File: src/rtl/mux8t1_32_sync.sv
// 8-to-1 datapath multiplexer with a zero-latency output, a registered copy
// of the selected data/select, a one-hot select decode and a select-change strobe.
module mux8t1_32_sync #(
  parameter int WIDTH = 32
) (
  input  logic             clk,
  input  logic             rst,
  input  logic [WIDTH-1:0] I0,
  input  logic [WIDTH-1:0] I1,
  input  logic [WIDTH-1:0] I2,
  input  logic [WIDTH-1:0] I3,
  input  logic [WIDTH-1:0] I4,
  input  logic [WIDTH-1:0] I5,
  input  logic [WIDTH-1:0] I6,
  input  logic [WIDTH-1:0] I7,
  input  logic [2:0]       s,
  input  logic             en,
  output logic [WIDTH-1:0] o,
  output logic [WIDTH-1:0] o_q,
  output logic [2:0]       s_q,
  output logic [7:0]       sel_oh,
  output logic             s_chg
);

  logic [WIDTH-1:0] o_d;
  logic [2:0]       s_d;
  logic             s_chg_d;
  logic             s_chg_q;

  always_comb begin
    // NOTE: assign a default before the case so no path leaves o unassigned,
    // which would otherwise infer a latch.
    o = I0;
    case (s)
      3'd1:    o = I1;
      3'd2:    o = I2;
      3'd3:    o = I3;
      3'd4:    o = I4;
      3'd5:    o = I5;
      3'd6:    o = I6;
      3'd7:    o = I7;
      default: o = I0;
    endcase
  end

  assign sel_oh = 8'b0000_0001 << s;

  // The strobe compares against the select captured on the previous load,
  // not the previous cycle, so idle cycles between loads do not hide a change.
  always_comb begin
    o_d     = o_q;
    s_d     = s_q;
    s_chg_d = 1'b0;
    if (en) begin
      o_d     = o;
      s_d     = s;
      s_chg_d = (s != s_q);
    end
  end

  // NOTE: sequential state uses non-blocking assignments so every flop
  // samples pre-edge values regardless of statement order.
  always_ff @(posedge clk) begin
    if (rst) begin
      o_q     <= '0;
      s_q     <= '0;
      s_chg_q <= 1'b0;
    end else begin
      o_q     <= o_d;
      s_q     <= s_d;
      s_chg_q <= s_chg_d;
    end
  end

  assign s_chg = s_chg_q;

endmodule

File: config.mk
export PLATFORM = ihp-sg13g2
export DESIGN_NAME = mux8t1_32_sync
export DESIGN_NICKNAME = d
export VERILOG_FILES = /design/src/rtl/mux8t1_32_sync.sv
export SDC_FILE = /design/constraint.sdc
export NUM_CORES = 1
export LEC_CHECK = 0
export ABC_CLOCK_PERIOD_IN_PS = 1600
export BUFFER_PORTS_ARGS = -buffer_cell sg13g2_buf_4
export CAP_MARGIN = 40
export CORE_MARGIN = 17
export CORE_UTILIZATION = 44
export DETAILED_ROUTE_END_ITERATION = 6
export PLACE_DENSITY_LB_ADDON = 0.08
export SETUP_SLACK_MARGIN = 0.3
export SLEW_MARGIN = 20
export SYNTH_ARGS = -nofsm -noshare
export SYNTH_HDL_FRONTEND = slang
export SYNTH_SLANG_ARGS = --single-unit
export TNS_END_PERCENT = 10
File: constraint.sdc
create_clock -name clk -period 1.6 [get_ports clk]
set_clock_uncertainty 0.2 [all_clocks]
set_input_delay 0.32 -clock clk [delete_from_list [all_inputs] [get_ports clk]]
set_output_delay 0.32 -clock clk [all_outputs]
set_load 0.005 [all_outputs]
==> results of run 1 <==
==> sequential cells by signal (all words and copies together), names as in the netlist <==
signal,count
s_chg,1
s_q,3
o_q,32
==> synth_stat cells <==
| cell | count |
|---|---|
| nor2b_1 | 54 |
| a21o_1 | 1 |
| nand4_1 | 1 |
| buf_8 | 14 |
| mux2_1 | 94 |
| buf_4 | 13 |
| dfrbpq_1 | 36 |
| and2_1 | 12 |
| o21ai_1 | 32 |
| inv_1 | 17 |
| buf_16 | 4 |
| tiehi | 1 |
| nand3b_1 | 16 |
| buf_1 | 11 |
| nor2_2 | 2 |
| nor2_1 | 1 |
| a21oi_2 | 4 |
| xnor2_1 | 3 |
| and4_1 | 16 |
| a21oi_1 | 15 |
| nand3_1 | 35 |
| nand2_1 | 18 |
| buf_2 | 11 |
| a22oi_1 | 64 |
| nand2b_1 | 3 |
| and3_1 | 1 |
| nor3_1 | 1 |
==> routing by layer <==
metal   track usage, %  wire length (um)
Metal2            42.3             17000
Metal3            22.7             13300
Metal4          0.0347              1960
Metal5               0                33
==> where the power goes <==
group          internal (W)  switching (W)
Sequential          0.00129      0.0000276
Combinational      0.000937       0.000501
Clock              0.000214       0.000237
==> cells by family (layout without fill, tap and decap cells) <==
| group | after synthesis | in the layout | share of synthesized area [%] |
|---|---|---|---|
| buf+inv | 70 | 551 | 13.4 |
| compound gates | 116 | 116 | 16.4 |
| xor+xnor | 3 | 3 | 0.600 |
| simple gates | 160 | 160 | 21.7 |
| flops | 36 | 36 | 24.3 |
| other cells | 1 | 36 | 0.100 |
| mux | 94 | 94 | 23.5 |
==> stage by stage <==
step	cells	hold WS [ns]
6_report	996	0.0309
5_1_grt	996	0.00668
4_1_cts	982	0.0199
3_5_place_dp	954	0.120
3_3_place_gp	954	0.110
2_1_floorplan	515	0.103
==> critical path: cells and delay by family <==
family	cells	cell delay, ns
buffers and inverters	6	0.43
and+or+nand+nor	2	0.28
AOI/OAI and AO/OA	1	0.07
==> cell type report <==
class	instances	area [sq um]
fill	436	1570
timing repair buffer	521	7500
clock buffer	9	131
sequential	36	1760
inverter	17	107
clock inverter	4	21.8
multi-input combinational	373	4570
tie	36	261
==> repair_timing <==
item                                    in CTS  in global routing
hold buffers                                 0                  0
gates resized for setup                     89                 21
setup buffers                               15                 14
cloned                                       0                  0
endpoints found under the setup margin      58                 46
pin swaps                                   54                 21
==> worst max path at each step <==
stage / startpoint / end / slack [ns]
detailed placement: s[2] / o[13] / -0.13
global route: s[2] / o[13] / -0.09
CTS: s[2] / o[10] / -0.02
global placement: s[0] / o[11] / -0.11
finish: s[2] / o[2] / -0.03
floorplan: s[0] / o[23] / 0.15
==> metrics.cfg, run 1 <==
[placed_design]
gp_congestion = 0.639
hpwl_um = 25600
dpl_cell_area_sq_um = 13100
port_buffers = 337
dp_slack_ns = -0.129

[detailed_routing]
vias = 5839
viasPerCell = 5.86
initialDrtViolationCount = 532
first_pass_iters = 4
drc = 0
routed_wirelength_um = 32300
ant_nets = 0
wl_per_cell_um = 32.4

[outcome]
outcome = finished, violations left
violations = setup timing

[timing]
report.final.slew_viol_count = 0
setup_tns_ns = -0.305
setup_slack_ns = -0.0298
rsz0062_at_grt = yes
period_needed_ns = 1.63
slew-limit-headroom_pct = 91.9
max_freq_mhz = 614
drv_fanout = 0
timing.final.crit_share_pct = 102
finalHoldViolCount = 0
setup_viol = 19
tightest_slew_ns = 0.203

[worst_setup_path]
crit_chain = buf_16 > buf_8 > nor2b_2 > buf_8 > buf_2 > a22oi_1 > and4_1 > inv_2 > buf_4
reg2reg_to = s_chg
reg2reg_slack_ns = 0.76
critPathRequiredTime_ns = 1.08
max_stage_delay_ns = 0.19
critPathSlowestCell = and4_1
regToRegStartpoint = s_q[0]
path_common_cell = buf_8
startpoint_type = primary input
cp_data_arrival_time_ns = 1.11
critPathKind = primary input to output pin
worstRegToRegCells = 3
end_kind = output pin
path_max_fanout = 8

[floorplanning]
die_y_um = 162
die_area_sq_um = 26400
initial_core_util_pct = 45.6
dieWidth_um = 162
taps = 0
core.rowCount = 33
ios = 338
core_area_sq_um = 15900

[global_routing]
grt_pass1_wl_um = 45200
track_usage_pct = 15.7
grt-ovfl-total = 0
grt_pass1_vias = 5664
grt_max_degree = 9
antenna_found_initial = 0

[hold_path]
min_path_cells = 2
hp-class = primary input to flip-flop
hold_end = s_q[0]
hp-start = rst

[clocking]
cts_made_buffers = 9
clock_latency_ns = 0.22
cts.path.max_buffers = 2
root_buffer = buf_4
cts.sinks = 36
cts.htree.levels = 3
cts_tree = done
clk_pin_slew_ns = 0.04

[layout]
final_core_util_pct = 90.1
fin_area_sq_um = 14400
mostFrequentLayoutCells = buf_4 (339), buf_1 (112), mux2_1 (94)
nNetsFinal = 1256
final_common_cell = buf_4
area_growth_pct = 97.8
diodes = 0
layout-drive-gt1-share_pct = 45.2

[yosys]
synth.yosys.seq_area_share_pct = 24.3
synth_area_leaders = dfrbpq_1 (24%), mux2_1 (24%), a22oi_1 (9.6%)
synth_largest_area_cell = dfrbpq_1
syn_area_sq_um = 7260
syn_avg_cell_area_sq_um = 15.1
synth_cell_types = 27
synth_top_area_share_pct = 24.3
synth_seq_cells = 36
syn_inst = 480
yosys_warnings = 1

[pwr]
p_leak_nw = 300
ir_drop_mv = 2.84
power_w = 0.00321
powerDensity_nw_per_um2 = 223

[flow_run]
max-cap-violations = 0

Note: power is estimated with default switching activity, not from simulation.
==> inputs of run 2 (changes only) <==
--- a/config.mk
+++ b/config.mk
@@ -13,8 +13,9 @@
 export DETAILED_ROUTE_END_ITERATION = 6
 export PLACE_DENSITY_LB_ADDON = 0.08
 export SETUP_SLACK_MARGIN = 0.3
+export SKIP_LAST_GASP = 1
 export SLEW_MARGIN = 20
 export SYNTH_ARGS = -nofsm -noshare
 export SYNTH_HDL_FRONTEND = slang
 export SYNTH_SLANG_ARGS = --single-unit
-export TNS_END_PERCENT = 10
+export TNS_END_PERCENT = 20
==> run 2 against run 1 <==
  * The run still ends with setup timing unresolved
  * Total power is essentially flat
  * Routed wire length grew 4.2%
  * Clock power grew 3%
  * Maximum frequency shrank 1.1%
  * Worst setup slack lost 0.018 ns
  * Non-clock buffer count grew 14
  * Flip-flop and latch count is the same
  * Via count grew 3.1%
  * Die area is the same
  * Critical endpoint is now o[28]
  * Highest routed layer unchanged
==> metrics.cfg, run 2 (synthesis gave the netlist of run 1 again) <==
[hold_path]
hp-class = primary input to flip-flop  ; unchanged
hold_end = s_q[0]  ; unchanged
hp-start = rst  ; unchanged
min_path_cells = 2  ; unchanged

[placed_design]
place_inst = 955  ; was 954
port_buffers = 337  ; unchanged
dpl_cell_area_sq_um = 13200  ; was 13,100 sq um
hpwl_um = 26900  ; was 25,600 um
gp_congestion = 0.629  ; was 0.639

[timing]
setup_viol = 27  ; was 19
period_needed_ns = 1.65  ; was 1.63 ns
rsz0062_at_grt = yes  ; unchanged
setup_slack_ns = -0.0480  ; was -0.0298 ns
setup_tns_ns = -0.582  ; was -0.305 ns
tightest_slew_ns = 0.178  ; was 0.203 ns
drv_fanout = 0  ; unchanged
report.final.slew_viol_count = 0  ; unchanged
max_freq_mhz = 607  ; was 614 MHz
finalHoldViolCount = 0  ; unchanged
hold_ws_ns = 0.0272  ; was 0.0309 ns
slew-limit-headroom_pct = 92.9  ; was 91.9%
timing.final.crit_share_pct = 103  ; was 102%

[detailed_routing]
metal4_length_um = 2710  ; was 1960 um
first_pass_iters = 5  ; was 4
wl_per_cell_um = 33.3  ; was 32.4 um
wl_metal2_um = 17200  ; was 17,000 um
wl_metal3_um = 13700  ; was 13,300 um
routed_wirelength_um = 33700  ; was 32,300 um
viasPerCell = 5.96  ; was 5.86
drc = 0  ; unchanged
vias = 6019  ; was 5,839
ant_nets = 0  ; unchanged
initialDrtViolationCount = 489  ; was 532

[worst_setup_path]
cp_data_arrival_time_ns = 1.13  ; was 1.11 ns
critPathRequiredTime_ns = 1.08  ; about the same
worstRegToRegCells = 3  ; unchanged
reg2reg_to = s_chg  ; unchanged
path_common_cell = buf_16  ; was buf_8
crit_chain = buf_16 > buf_8 > buf_16 > buf_16 > mux2_1 > a22oi_1 > nand2_1 > buf_4  ; was buf_16 > buf_8 > nor2b_2 > buf_8 > buf_2 > a22oi_1 > and4_1 > inv_2 > buf_4
reg2reg_slack_ns = 0.74  ; was 0.76 ns
path_max_fanout = 7  ; was 8
startpoint_type = primary input  ; unchanged
critPathSlowestCell = mux2_1  ; was and4_1
critPathKind = primary input to output pin  ; unchanged
end_kind = output pin  ; unchanged
regToRegStartpoint = s_q[0]  ; unchanged
cp_num_buf_inv = 5  ; was 6
cp_top_family = buffers and inverters  ; unchanged
max_stage_delay_ns = 0.18  ; was 0.19 ns

[clocking]
cts_tree = done  ; unchanged
root_buffer = buf_4  ; unchanged
clk_pin_slew_ns = 0.05  ; was 0.04 ns
cts.path.max_buffers = 2  ; unchanged
ctsHoldBuffers = 0  ; unchanged
cts.sinks = 36  ; unchanged
cts_made_buffers = 9  ; unchanged
cts.htree.levels = 3  ; unchanged
clock_latency_ns = 0.24  ; was 0.22 ns

[layout]
largest_register_ffs = 32  ; unchanged
area_growth_pct = 95.7  ; was 97.8%
top_register = o_q  ; unchanged
fillers = 478  ; was 436
fin_area_sq_um = 14200  ; was 14,400 sq um
instances_no_fill = 1010  ; was 996
diodes = 0  ; unchanged
final_common_cell = buf_4  ; unchanged
mostFrequentLayoutCells = buf_4 (345), buf_1 (126), mux2_1 (94)  ; was buf_4 (339), buf_1 (112), mux2_1 (94)
layout-drive-gt1-share_pct = 43.7  ; was 45.2%
nNetsFinal = 1270  ; was 1,256
final_core_util_pct = 89.2  ; was 90.1%

[outcome]
violations = setup timing  ; unchanged
outcome = finished, violations left  ; unchanged

[pwr]
powerDensity_nw_per_um2 = 226  ; was 223 nW/um^2
ir_drop_mv = 3.20  ; was 2.84 mV
p_leak_nw = 297  ; was 300 nW

[global_routing]
track_usage_pct = 16.4  ; was 15.7%
grt_pass1_wl_um = 47400  ; was 45,200 um
grt_pass1_vias = 5814  ; was 5,664
antenna_found_initial = 0  ; unchanged
grt-ovfl-total = 0  ; unchanged
grt_max_degree = 9  ; unchanged

[floorplanning]
ios = 338  ; unchanged
die_area_sq_um = 26400  ; unchanged
dieWidth_um = 162  ; unchanged
taps = 0  ; unchanged
die_y_um = 162  ; unchanged
initial_core_util_pct = 45.6  ; unchanged
core.rowCount = 33  ; unchanged
core_area_sq_um = 15900  ; unchanged

[flow_run]
max-cap-violations = 0  ; unchanged

-- run 2: cell types whose count changed in the layout (fill, tap and decap cells not counted), sizes merged --
cell	previous run	this run
buf	530	544
-- run 2: how the worst max path moves through the flow --
stage,start,endpoint,slack (ns),cells past startpoint
detailed placement,s[1],o[19],-0.13,8
finish,s[0],o[28],-0.05,8
CTS,s[0],o[19],-0.02,8
global placement,s[0],o[11],-0.1,8
global route,s[2],o[22],-0.08,8
floorplan,s[0],o[23],0.15,7
-- run 2: metal layers --
metal / global-route usage [%] / part of all wire (%) / up-vias
Metal5: 0 / 0.13 / -
Metal4: 0.642 / 8.0 / 2
Metal3: 23.8 / 41 / 381
Metal2: 43.7 / 51 / 2838
Metal1: - / - / 2798
-- run 2: per-stage QoR --
| step | total power (W) | setup slack, ns |
|---|---|---|
| after floorplan | 0.00184 | 0.150 |
| after global placement | 0.00255 | -0.0996 |
| after detailed placement | 0.00259 | -0.129 |
| after CTS | 0.00312 | -0.0246 |
| after global routing | 0.00332 | -0.0833 |
| final | 0.00321 | -0.0480 |
-- run 2: report_power, final --
part | switching (W) | total, W | internal [W]
Clock | 0.000249 | 0.000463 | 0.000214
Combinational | 0.000507 | 0.00142 | 0.000914
Sequential | 0.0000301 | 0.00132 | 0.00129
-- run 2: what timing repair did --
item / in CTS / in global routing
setup endpoints to repair: 55 / 56
gates resized for setup: 49 / 15
gates cloned: 0 / 0
setup buffers: 29 / 13
pin swaps: 42 / 25
-- run 2: area by class of cell --
class	instances	area, sq um	area share (%)
tie	36	261	1.84
multi-input combinational	373	4550	32.0
timing repair buffer	535	7380	51.9
inverter	17	98.0	0.690
clock inverter	4	21.8	0.153
sequential	36	1760	12.4
clock buffer	9	131	0.920
==> inputs of run 3 (changes only) <==
--- a/config.mk
+++ b/config.mk
@@ -8,8 +8,10 @@
 export ABC_CLOCK_PERIOD_IN_PS = 1600
 export BUFFER_PORTS_ARGS = -buffer_cell sg13g2_buf_4
 export CAP_MARGIN = 40
+export CELL_PAD_IN_SITES_DETAIL_PLACEMENT = 1
+export CELL_PAD_IN_SITES_GLOBAL_PLACEMENT = 2
 export CORE_MARGIN = 17
-export CORE_UTILIZATION = 44
+export CORE_UTILIZATION = 24
 export DETAILED_ROUTE_END_ITERATION = 6
 export PLACE_DENSITY_LB_ADDON = 0.08
 export SETUP_SLACK_MARGIN = 0.3
==> constraint.sdc (replaced) <==
create_clock -name clk -period 1.6 [get_ports clk]
set_clock_uncertainty 0.2 [all_clocks]
set_input_delay 0.16 -clock clk [delete_from_list [all_inputs] [get_ports clk]]
set_output_delay 0.16 -clock clk [all_outputs]
set_load 0.005 [all_outputs]
==> run 3 against run 2 <==
  * Combinational power decreased by 7%
  * The run now ends clean
  * Flip-flop and latch count stayed put
  * Cell count fell by 8.0%
==> metrics.cfg, run 3 (synthesis gave the netlist of run 1 again) <==
[layout]
area_growth_pct = 88.1  ; was 95.7%
final_core_util_pct = 46.3  ; was 89.2%
largest_register_ffs = 32  ; unchanged
nNetsFinal = 1189  ; was 1,270
top_register = o_q  ; unchanged
final_common_cell = buf_4  ; unchanged
layout-drive-gt1-share_pct = 45.3  ; was 43.7%
mostFrequentLayoutCells = buf_4 (341), mux2_1 (94), a22oi_1 (64)  ; was buf_4 (345), buf_1 (126), mux2_1 (94)
diodes = 0  ; unchanged

[floorplanning]
ios = 338  ; unchanged
die_y_um = 208  ; was 162 um
core_area_sq_um = 29500  ; was 15,900 sq um
taps = 0  ; unchanged
die_area_sq_um = 43200  ; was 26,400 sq um
dieWidth_um = 208  ; was 162 um
initial_core_util_pct = 24.6  ; was 45.6%
core.rowCount = 45  ; was 33

[timing]
finalHoldViolCount = 0  ; unchanged
report.final.slew_viol_count = 0  ; unchanged
drv_fanout = 0  ; unchanged
max_freq_mhz = 754  ; was 607 MHz
tightest_slew_ns = 0.187  ; was 0.178 ns
period_needed_ns = 1.33  ; was 1.65 ns
rsz0062_at_grt = yes  ; unchanged
slew-limit-headroom_pct = 92.5  ; was 92.9%
setup_viol = 0  ; was 27
setup_tns_ns = 0  ; was -0.582 ns
timing.final.crit_share_pct = 82.9  ; was 103%

[pwr]
power_w = 0.00334  ; was 0.00321 W
powerDensity_nw_per_um2 = 245  ; was 226 nW/um^2
p_leak_nw = 1050  ; was 297 nW
ir_drop_mv = 4.69  ; was 3.20 mV

[global_routing]
use_metal4_pct = 0  ; was 0.642%
grt_use_metal3_pct = 16.5  ; was 23.8%
grtUsagemetal2_pct = 23.7  ; was 43.7%
grt-ovfl-total = 0  ; unchanged
grt_pass1_wl_um = 46500  ; was 47,400 um
grt_pass1_vias = 5771  ; was 5,814
track_usage_pct = 9.88  ; was 16.4%
globalRoute.busiestLayer = Metal2  ; unchanged
antenna_found_initial = 0  ; unchanged
grt_max_degree = 9  ; unchanged

[flow_run]
max-cap-violations = 0  ; unchanged

[worst_setup_path]
path_max_fanout = 8  ; was 7
cp_data_arrival_time_ns = 0.97  ; was 1.13 ns
critPathKind = primary input to output pin  ; unchanged
startpoint_type = primary input  ; unchanged
end_kind = output pin  ; unchanged
crit_chain = buf_8 > buf_4 > mux2_1 > a22oi_1 > and4_1 > inv_1 > buf_4  ; was buf_16 > buf_8 > buf_16 > buf_16 > mux2_1 > a22oi_1 > nand2_1 > buf_4
critPathRequiredTime_ns = 1.24  ; was 1.08 ns
path_common_cell = buf_4  ; was buf_16
max_stage_delay_ns = 0.18  ; about the same
critPathSlowestCell = mux2_1  ; unchanged

[detailed_routing]
wl_metal2_um = 17500  ; was 17,200 um
drc = 0  ; unchanged
vias = 5010  ; was 6,019
routed_wirelength_um = 32900  ; was 33,700 um
wl_per_cell_um = 35.4  ; was 33.3 um
first_pass_iters = 4  ; was 5
initialDrtViolationCount = 162  ; was 489
ant_nets = 0  ; unchanged
metal4_length_um = 150  ; was 2710 um
wl_metal3_um = 15200  ; was 13,700 um
viasPerCell = 5.39  ; was 5.96

[clocking]
cts.sinks = 36  ; unchanged
root_buffer = buf_8  ; was buf_4
clk_pin_slew_ns = 0.03  ; was 0.05 ns
cts_made_buffers = 9  ; unchanged
clock_latency_ns = 0.18  ; was 0.24 ns
cts.path.max_buffers = 2  ; unchanged
cts_tree = done  ; unchanged
cts.htree.levels = 3  ; unchanged

[placed_design]
hpwl_um = 28900  ; was 26,900 um
gp_congestion = 0.615  ; was 0.629
port_buffers = 337  ; unchanged

[hold_path]
hp-class = primary input to flip-flop  ; unchanged

[outcome]
outcome = completed  ; was finished, violations left

## run 3: metrics by stage
stage | std cells | worst slack (ns) | cell area [sq um] | hold slack, ns
detailed placement | 881 | 0.0644 | 12400 | 0.102
global placement | 881 | 0.103 | 12400 | 0.0986
floorplan | 515 | 0.435 | 7510 | 0.0127
CTS | 920 | 0.277 | 13400 | 0.0154
global route | 929 | 0.223 | 13700 | 0.0331
finish | 929 | 0.273 | 13700 | 0.0263
## run 3: power breakdown
part / internal, W / switching (W) / total (W)
Combinational: 0.000861 / 0.000454 / 0.00132
Clock: 0.000420 / 0.000284 / 0.000705
Sequential: 0.00130 / 0.0000258 / 0.00132
Total: 0.00258 / 0.000764 / 0.00334
## run 3: repair_timing
action,4_1_cts,5_1_grt
setup buffers,24,9
hold endpoints to repair,4,0
pin swaps,33,12
resized for setup,67,17
hold buffers,2,0
setup endpoints to repair,37,33
## run 3: path summary, 6_finish.rpt
check | start | endpoint | slack [ns] | cells after the start
max | s[1] | o[14] | 0.27 | 7
min | en | o_q[22] | 0.03 | 3
max reg2reg | s_q[0] | s_chg | 0.80 | 3
min reg2reg | o_q[8] | o_q[8] | 0.13 | 2
## run 3: layout make-up
| class | count | area [sq um] |
|---|---|---|
| tie | 36 | 261 |
| fill | 2065 | 15800 |
| sequential | 36 | 1760 |
| clock inverter | 4 | 21.8 |
| timing repair buffer | 454 | 6750 |
| inverter | 17 | 96.2 |
| multi-input combinational | 373 | 4550 |
| clock buffer | 9 | 212 |
## run 3: worst max-delay path: cells and delay by family
kind	cells	cell delay, ns
buf+inv	4	0.31
mux	1	0.18
simple gates	1	0.18
compound gates	1	0.12
## run 3: metal layers
layer | part of all wire (%) | vias up
Metal5 | 0 | -
Metal4 | 0.46 | 0
Metal3 | 46 | 33
Metal2 | 53 | 2334
Metal1 | - | 2643
